===== src/rtl/keccak_readout_seq.sv =====
// Streams a captured 512-bit Keccak digest as 32-bit words over valid/ready,
// sequencing the external 512-to-32 word divider through div_num/div_en.
module keccak_readout_seq #(
    parameter int NUM_WORDS = 16,
    parameter int WORD_W    = 32,
    parameter int DIG_W     = 512
) (
    input  logic              clk,
    input  logic              rst,
    input  logic              dig_valid,
    input  logic [DIG_W-1:0]  dig_in,
    output logic              dig_ack,
    input  logic              start,
    input  logic [4:0]        rd_len,
    input  logic              abort,
    output logic [DIG_W-1:0]  div_in512,
    output logic [5:0]        div_num,
    output logic              div_en,
    input  logic [WORD_W-1:0] div_word,
    output logic [WORD_W-1:0] out_data,
    output logic              out_valid,
    input  logic              out_ready,
    output logic              busy,
    output logic              done
);

    typedef enum logic [1:0] {
        S_IDLE   = 2'd0,
        S_LOADED = 2'd1,
        S_STREAM = 2'd2
    } state_t;

    localparam logic [4:0] MAX_LEN = 5'(NUM_WORDS);

    state_t              state_q, state_d;
    logic [DIG_W-1:0]    buf_q, buf_d;
    logic [WORD_W-1:0]   out_data_q, out_data_d;
    logic                out_valid_q, out_valid_d;
    logic [3:0]          idx_q, idx_d;
    logic [4:0]          len_q, len_d;
    logic [4:0]          ld_cnt_q, ld_cnt_d;
    logic [4:0]          acc_cnt_q, acc_cnt_d;
    logic                dig_ack_q, dig_ack_d;
    logic                done_q, done_d;
    logic                busy_q, busy_d;
    logic                div_en_q, div_en_d;
    logic                accept_s;

    assign accept_s = out_valid_q && out_ready;

    // Next-state and datapath decisions; abort outranks everything else.
    always_comb begin
        state_d     = state_q;
        buf_d       = buf_q;
        out_data_d  = out_data_q;
        out_valid_d = out_valid_q;
        idx_d       = idx_q;
        len_d       = len_q;
        ld_cnt_d    = ld_cnt_q;
        acc_cnt_d   = acc_cnt_q;
        dig_ack_d   = 1'b0;
        done_d      = 1'b0;
        case (state_q)
            S_IDLE: begin
                idx_d = 4'd0;
                if (abort) begin
                    state_d = S_IDLE;
                end else if (dig_valid) begin
                    buf_d     = dig_in;
                    dig_ack_d = 1'b1;
                    state_d   = S_LOADED;
                end else begin
                    state_d = S_IDLE;
                end
            end
            S_LOADED: begin
                if (abort) begin
                    state_d = S_IDLE;
                end else if (start) begin
                    len_d     = (rd_len == 5'd0 || rd_len > MAX_LEN) ? MAX_LEN : rd_len;
                    ld_cnt_d  = 5'd0;
                    acc_cnt_d = 5'd0;
                    idx_d     = 4'd0;
                    state_d   = S_STREAM;
                end else begin
                    state_d = S_LOADED;
                end
            end
            S_STREAM: begin
                if (abort) begin
                    out_valid_d = 1'b0;
                    idx_d       = 4'd0;
                    state_d     = S_IDLE;
                end else if (accept_s && (acc_cnt_q == len_q - 5'd1)) begin
                    out_valid_d = 1'b0;
                    done_d      = 1'b1;
                    idx_d       = 4'd0;
                    state_d     = S_IDLE;
                end else begin
                    if (accept_s) begin
                        acc_cnt_d = acc_cnt_q + 5'd1;
                    end else begin
                        acc_cnt_d = acc_cnt_q;
                    end
                    if ((!out_valid_q || out_ready) && (ld_cnt_q < len_q)) begin
                        out_data_d  = div_word;
                        out_valid_d = 1'b1;
                        ld_cnt_d    = ld_cnt_q + 5'd1;
                        // Stop advancing on the final load so the index never passes len-1.
                        if ((ld_cnt_q + 5'd1) < len_q) begin
                            idx_d = idx_q + 4'd1;
                        end else begin
                            idx_d = idx_q;
                        end
                    end else if (accept_s) begin
                        out_valid_d = 1'b0;
                    end else begin
                        out_valid_d = out_valid_q;
                    end
                end
            end
            default: begin
                out_valid_d = 1'b0;
                idx_d       = 4'd0;
                state_d     = S_IDLE;
            end
        endcase
        busy_d   = (state_d != S_IDLE);
        div_en_d = (state_d == S_STREAM);
    end

    // State and output registers.
    always_ff @(posedge clk or posedge rst) begin
        if (rst) begin
            state_q     <= S_IDLE;
            buf_q       <= '0;
            out_data_q  <= '0;
            out_valid_q <= 1'b0;
            idx_q       <= 4'd0;
            len_q       <= 5'd0;
            ld_cnt_q    <= 5'd0;
            acc_cnt_q   <= 5'd0;
            dig_ack_q   <= 1'b0;
            done_q      <= 1'b0;
            busy_q      <= 1'b0;
            div_en_q    <= 1'b0;
        end else begin
            state_q     <= state_d;
            buf_q       <= buf_d;
            out_data_q  <= out_data_d;
            out_valid_q <= out_valid_d;
            idx_q       <= idx_d;
            len_q       <= len_d;
            ld_cnt_q    <= ld_cnt_d;
            acc_cnt_q   <= acc_cnt_d;
            dig_ack_q   <= dig_ack_d;
            done_q      <= done_d;
            busy_q      <= busy_d;
            div_en_q    <= div_en_d;
        end
    end

    assign div_in512 = buf_q;
    assign div_num   = {2'b00, idx_q};
    assign div_en    = div_en_q;
    assign out_data  = out_data_q;
    assign out_valid = out_valid_q;
    assign dig_ack   = dig_ack_q;
    assign done      = done_q;
    assign busy      = busy_q;

endmodule

===== config.mk =====
export PLATFORM = ihp-sg13g2
export DESIGN_NAME = keccak_readout_seq
export DESIGN_NICKNAME = d
export VERILOG_FILES = /design/src/rtl/keccak_readout_seq.sv
export SDC_FILE = /design/constraint.sdc
export NUM_CORES = 1
export LEC_CHECK = 0
export BUFFER_PORTS_ARGS = -buffer_cell sg13g2_buf_2
export CAP_MARGIN = 30
export CORE_AREA = 22 22 359 362
export CTS_CLUSTER_SIZE = 7
export DETAILED_ROUTE_END_ITERATION = 8
export DIE_AREA = 0 0 381 384
export GPL_TIMING_DRIVEN = 0
export PLACE_DENSITY = 0.6
export SLEW_MARGIN = 40
export SYNTH_ARGS = -nofsm -noshare
export SYNTH_HDL_FRONTEND = slang
export SYNTH_SLANG_ARGS = --single-unit
export TNS_END_PERCENT = 30

===== constraint.sdc =====
create_clock -name clk -period 14.5 [get_ports clk]
set_input_delay 2.9 -clock clk [delete_from_list [all_inputs] [get_ports clk]]
set_output_delay 2.9 -clock clk [all_outputs]
set_load 0.02 [all_outputs]

[Word-level counts from Yosys, hierarchy flattened]
Index checks and enable logic that the tools add are counted.
Word-level totals
  register bits: 570
  latch bits: 0
  bits in writable memories: 0
  bits in read-only memories: 0
  bits of input ports: 555
  output and inout bits: 555
  logic and storage cells: 89
  memories: 0
Cells by class
  add/sub/neg operators: 4
  multiply operators: 0
  div/mod/pow operators: 0
  $lt $le $gt $ge: 3
  equal/unequal tests: 13
  shift operators: 0
  mux-type cells: 36
  bitwise operators: 3
  reductions and logical operators: 18
Operators by type and width (number)
  2-to-1 mux 5 bit: 9
  2-to-1 mux 4 bit: 6
  one-hot mux 5 bit (2 select lines): 2
  2-to-1 mux 1 bit: 12
  inequality test 2 bit, second input constant: 6
  AND reduction 6 bit: 2
  adder 5 x 1 -> 5 bit, second input constant: 2
  less-than comparator 5 bit: 2
  2-to-1 mux 2 bit: 4
  inequality test 4 bit, second input constant: 2
  one-hot mux 4 bit (2 select lines): 1
  AND reduction 4 bit: 2
  one-hot mux 2 bit (3 select lines): 1
  AND reduction 3 bit: 2
  equality test 5 bit: 1
  greater-than comparator 5 bit, second input constant: 1
  zero test 5 bit: 1
  inequality test 5 bit, second input constant: 1
  subtractor 5 x 1 -> 5 bit, second input constant: 1
  adder 4 x 1 -> 4 bit, second input constant: 1
  equality test 2 bit, second input constant: 2
  nonzero test 2 bit: 2
  logical AND 1 bit: 3
  NOT 1 bit: 3
  7 further kinds: 8

[Longest topological paths before layout]
Gate-level depths: netlist of the first run.
  depth in word-level cells: 7
  mapped depth: 10
  depth with buffers taken out: 7

[Least setup slack after synthesis of the first run]
Ideal clock, no wire load.
  path kind: input port to flip-flop
  start: in abort
  end: reg buf_q[100], in the netlist div_in512[100]
  library setup time: 0.122 ns
  arrival: 3.888 ns
  slack: 10.490 ns
  stages: 6
  buffers on the path: 4
  cell sequence: buf_1 -> nor4_1 -> buf_1 -> buf_1 -> buf_1 -> mux2_1
On the way
  cells in the longest elaborated chain, start to end: 2
RTL lines
  start, declared: line 15  | input logic abort,
  NOT 1 bit (no source line)
  AND reduction 3 bit (no source line)
  end signal, assigned: line 149  | buf_q <= buf_d;
  end, declared: line 36  | logic [DIG_W-1:0] buf_q, buf_d;
Every way passes these cells.
A chain may end at the register's enable or synchronous reset.

[Worst setup path in the final report of the first run]
  start: in abort
  end: reg buf_q[480], in the netlist div_in512[480]
The elaborated chain is that of the path after synthesis.

==> out/metrics.cfg, run 1 <==
[status]
status=complete, but fails checks
violations=max-fanout violations

[run]
maxCapViolCount=0

[sta]
rsz0062_at_grt=no
drv_fanout=1
layout_setup_ws_ns=9.83
hold_viol=0
max_freq_ghz=0.214
tns_ns=0
fin_worst_skew_ns=0.00604
period_share_pct=32.2
maxSlewViolCount=0
timing.final.crit_period_ns=4.67
setup_viol=0
worst_pin_slew_ns=0.398
slew_headroom_pct=84.1

[clocking]
clock-root-buffer=buf_16
post-cts-setup-buffer-count=0
clock_latency_ns=0.34
cts_tree=done
hold_buffers=0
path_clk_slew_ns=0.02
numCtsBuffers=99
cts_sinks=569
cts_resized=0
cts.path.max_buffers=3
cts-htree-levels=4

[floorplan]
die_x_um=381
core_um2=113000
die_area_um2=146000
tap_cells=0
core.rowCount=89
start_util_pct=35.2
die_h_um=384
ios=1110

[power]
swShare_pct=22.0
power.leakage_nw=4050
p_per_area_nw_per_um2=95.3
peakVddDrop_v=0.00181
power_switching_w=0.00118
p_clk_share_pct=30.8
p_comb_share_pct=18.3
p_seq_share_pct=50.8
p_int_w=0.00418

[final_layout]
n_antenna_cell=0
stdcell_area_um2=56300
layout_commonest_cell=buf_2
n_fill_cell=6092
drive_above_1_share_pct=45.0
final_core_util_pct=49.8
stdcell_count=2736
layout_common_cells=1,111 x buf_2, 569 x dfrbpq_1, 549 x mux2_1, 236 x buf_1, 114 x buf_16
syn2layout_area_growth_pct=41.2
nets=3278

[min_path]
hold_end=out_data[4]$_DFFE_PP0P_
hp-start=out_data[4]$_DFFE_PP0P_
hold_path.class=reg -> reg
min_path_cells=1

[routing]
drt_pass1_iterations=4
via_per_inst=5.90
routed_wl_mm=134
drc=0
via_count=16100
drt_iter0_drc=802
postRouteAntennaNets=0
wire_per_inst_um=49.0

[yosys]
synth-seq-area-share_pct=69.9
ys_ff_latch=569
syn_avg_cell_area_um2=29.6
ys_types=27
postSynthCellCount=1346
yosysWarningCount=1
syn_area_um2=39900

[grt]
groute.usage.overall_pct=11.4
grt_max_degree=17
overflow=0
antenna_found_initial=2
grt_pass1_vias=17900
grt_pass1_wl_mm=176

[worst_setup_path]
reg2reg_to=div_in512[480]$_DFFE_PP0P_
crit_path_start_kind=input pin
reg2regPathDepth=9
worst_ep_required_time_ns=14.72
endpoint_kind=register
r2r_slack_ns=12.21
cp_max_fo=8
worstPathArrival_ns=4.89
reg2reg_from=div_en$_DFF_PP0_
critical_path_class=in -> reg

[placed_design]
post-dp-hpwl_mm=115
placed_area_um2=51200
dpl.cell_count=2622
place_ws_ns=9.30
gp_congestion=0.651
io_buffers=1106

## cell type report
class                   instances  area [µm²]  area share [%]
flip-flops and latches        569       27900            49.5
repair buffers               1275       11300            20.0
multi-input cells             685       11300            20.0
clock buffers                 114        5170            9.18
plain buffers                  78         673            1.20
inverters                      13        70.8           0.126
tie cells                       2        14.5          0.0258
## logic make-up after synthesis
| group | count (synthesis) | synth area share, % |
|---|---|---|
| AOI/OAI and AO/OA | 48 | 1.16 |
| and+or+nand+nor | 80 | 1.80 |
| buffers and inverters | 91 | 1.87 |
| muxes | 549 | 25.0 |
| DFF | 569 | 69.9 |
| xor gates and xnor gates | 8 | 0.291 |
| other | 1 | 0.0182 |
## per-layer routing
metal	routed length [µm]	GRT usage [%]	vias to the layer above
Metal5	391	0.103	-
Metal1	-	-	8025
Metal4	1840	0.175	14
Metal2	69600	27.0	7868
Metal3	62200	19.0	224
## state kept, by name, indices dropped and copies added, names as in the netlist
signal,count
div_in512,512
out_data,32
acc_cnt_q,5
ld_cnt_q,5
len_q,5
idx_q,4
busy,1
dig_ack,1
div_en,1
done,1
out_valid,1
state_q,1
## power by group through the flow
stage / logic (W) / clock network (W) / registers [W]
3_3_place_gp: 0.000972 / 0 / 0.00285
2_1_floorplan: 0.000278 / 0 / 0.00301
4_1_cts: 0.000989 / 0.00167 / 0.00273
5_1_grt: 0.00104 / 0.00172 / 0.00276
3_5_place_dp: 0.000987 / 0 / 0.00274
6_report: 0.000983 / 0.00166 / 0.00273
## Yosys cell counts
cell type,n,area share [%]
a22oi_1,4,0.11
or4_1,1,0.036
or2_1,4,0.091
dfrbpq_1,569,70
nor4_1,3,0.082
xor2_1,2,0.073
and3_1,1,0.032
nand2b_1,14,0.32
and2_1,4,0.091
buf_1,67,1.2
mux2_1,549,25
nor2b_1,4,0.091
or3_1,4,0.13
buf_2,5,0.11
a21o_1,3,0.096
a221oi_1,2,0.073
nand3_1,9,0.20
tielo,1,0.018
nand2_1,14,0.25
o21ai_1,27,0.61
nor2_1,11,0.20
inv_1,13,0.18
nor3_1,6,0.14
buf_8,6,0.35
a21oi_1,12,0.27
xnor2_1,6,0.22
nand4_1,5,0.14
## critical path, cell delays in order
cell and delay, ns:
buf_1 0.12, nor4_1 0.17, buf_1 0.16, buf_1 0.35, buf_1 0.19, buf_1 0.21, buf_1 0.19, buf_1 0.35
mux2_1 0.23
## per-stage QoR
stage	power (W)	hold WS, ns
floorplan	0.00329	0.283
global placement	0.00382	0.308
detailed placement	0.00372	0.309
CTS	0.00538	0.316
global route	0.00551	0.319
finish	0.00537	0.314
## worst max-delay path by stage
stage,to,slack (ns),depth (start not counted),start
after global placement,div_in512[172]$_DFFE_PP0P_,-1.91,2,rst
after global routing,div_in512[480]$_DFFE_PP0P_,9.59,9,abort
final,div_in512[480]$_DFFE_PP0P_,9.83,9,abort
after floorplan,acc_cnt_q[0]$_DFFE_PP0P_,1.84,1,rst
after detailed placement,div_in512[480]$_DFFE_PP0P_,9.30,9,abort
after CTS,div_in512[482]$_DFFE_PP0P_,9.70,9,abort
No activity file was read; power rests on OpenSTA's default activity.
==> run 2: changes to the inputs <==
Settings changed: ABC_AREA from default to 1, CORE_AREA 22 22 359 362 to 22 22 360 363, DIE_AREA 0 0 381 384 to 0 0 382 385.
Clock period 14.5 ns to 4.5 ns, I/O delays scaled along.
==> out/metrics.cfg, run 2 <==
[final_layout]
drive_above_1_share_pct=44.1
n_fill_cell=6240
nets=3377
seq_area_um2=27900
stdcell_count=2836
final_core_util_pct=49.2
multi_input_area_um2=11300
layout_commonest_cell=buf_2
largest_reg_flops=512
layout_common_cells=1,112 x buf_2, 569 x dfrbpq_1, 512 x mux2_1, 229 x buf_1, 114 x buf_16
syn2layout_area_growth_pct=41.0

[grt]
groute.usage.overall_pct=11.7
grt_pass1_wl_mm=181
grt_max_degree=17
grt_pass1_vias=18100
antenna_found_initial=4
overflow=0

[floorplan]
core.rowCount=90
die_h_um=385
core_um2=115000
die_x_um=382
start_util_pct=34.9
tap_cells=0
die_area_um2=147000
ios=1110

[sta]
period_share_pct=56.1
worst_pin_slew_ns=0.392
fin_worst_skew_ns=0.0361
maxSlewViolCount=0
max_freq_ghz=0.396
slew_headroom_pct=84.4
drv_fanout=1
hold_viol=0
timing.final.crit_period_ns=2.52
rsz0062_at_grt=no
setup_viol=0
layout_setup_ws_ns=1.98

[yosys]
yosys.area.top_type=dfrbpq_1
synth.area.top_cells=dfrbpq_1 69%, mux2_1 23%, nand2_1 1.7%
synth_ff_type=dfrbpq_1
ys_ff_latch=569
yosysWarningCount=1
syn_area_um2=40100
postSynthCellCount=1443
synth_top_area_share_pct=69.5
synth.most_common_cell=dfrbpq_1
syn_avg_cell_area_um2=27.8
synth-seq-area-share_pct=69.5
synth_common_cells=569 x dfrbpq_1, 512 x mux2_1, 95 x nand2_1, 59 x buf_1, 53 x inv_1
ys_types=27

[worst_setup_path]
slowest_delay_ns=0.34
crit_chain=buf_2 > nor2_1 > nand2_1 > buf_2 > buf_1 > buf_2 > buf_1 > buf_1 > buf_1 > mux2_1
critical_path_class=in -> reg
cp_max_fo=8
endpoint_kind=register
critical_path.slowest_cell=buf_1
worstPathArrival_ns=2.74
crit_top_cell=buf_1
crit_path_start_kind=input pin
worst_ep_required_time_ns=4.71
reg2regPathDepth=9

[clocking]
cts.path.max_buffers=3
cts_resized=0
numCtsBuffers=99
post-cts-setup-buffer-count=0
hold_buffers=0
cts_tree=done
path_clk_slew_ns=0.02
clock-root-buffer=buf_16
cts_sinks=569
cts-htree-levels=4
clock_latency_ns=0.36

[power]
p_per_area_nw_per_um2=307
power.leakage_nw=4150
peakVddDrop_v=0.00581

[routing]
drc=0
via_per_inst=5.92
postRouteAntennaNets=0
drt_iter0_drc=931
routed_wl_mm=137
wire_per_inst_um=48.4
via_count=16800
drt_pass1_iterations=5

[placed_design]
place_ws_ns=1.45
post-dp-hpwl_mm=117
gp_congestion=0.684
dpl.cell_count=2721
io_buffers=1107

[min_path]
hold_path.class=reg -> reg
min_path_cells=2

[status]
violations=max-fanout violations
status=complete, but fails checks

[run]
maxCapViolCount=0

## run 2: power by group
| part | switching [W] | internal [W] | total (W) |
|---|---|---|---|
| registers | 0.000427 | 0.00837 | 0.00879 |
| logic | 0.00179 | 0.00142 | 0.00321 |
| clock network | 0.00168 | 0.00367 | 0.00535 |
| total | 0.00389 | 0.0135 | 0.0173 |
## run 2: metrics by stage
stage | hold slack, ns | setup TNS (ns) | total power (W) | cell area (µm²)
final | 0.294 | 0 | 0.0173 | 56600
after global routing | 0.314 | 0 | 0.0178 | 56600
after CTS | 0.297 | 0 | 0.0174 | 56600
after detailed placement | 0.289 | 0 | 0.0120 | 51400
after global placement | 0.288 | -59.29 | 0.0120 | 50200
after floorplan | 0.287 | 0 | 0.0104 | 40100
## run 2: path summary, 6_finish.rpt
check,to,slack [ns],startpoint
worst max-delay path,div_in512[72]$_DFFE_PP0P_,1.98,abort
worst min-delay path,out_data[6]$_DFFE_PP0P_,0.29,out_data[6]$_DFFE_PP0P_
min in group asynchronous,div_in512[436]$_DFFE_PP0P_,1.24,rst
worst min register to register,out_data[6]$_DFFE_PP0P_,0.29,out_data[6]$_DFFE_PP0P_
max in group asynchronous,div_in512[42]$_DFFE_PP0P_,2.39,rst
worst max register to register,div_in512[72]$_DFFE_PP0P_,2.38,div_en$_DFF_PP0_
## run 2: layout make-up
type	count	share of cell area, %
Tie cell	2	0.0256
Antenna cell	1	0.00962
Multi-Input combinational cell	746	20.0
Clock buffer	114	9.14
Timing Repair Buffer	1277	19.9
Buffer	72	1.14
Inverter	55	0.545
Sequential cell	569	49.2
## run 2: logic make-up after synthesis
group	after synthesis	share of synthesized area (%)
AOI/OAI and AO/OA	52	1.19
xor gates and xnor gates	9	0.326
buffers and inverters	127	2.36
other	1	0.0181
DFF	569	69.5
and+or+nand+nor	173	3.50
muxes	512	23.1
## run 2: metal layers
layer	share of wire, %	routed length, µm	track usage (%)
Metal5	0.036	50	0
Metal4	1.5	2080	0
Metal3	46	63100	19.3
Metal2	52	72000	28.3
## run 2: worst max-delay path: cells and delay by family
kind | cells | cell delay (ns)
simple gates | 2 | 0.12
mux | 1 | 0.22
buf+inv | 7 | 1.50
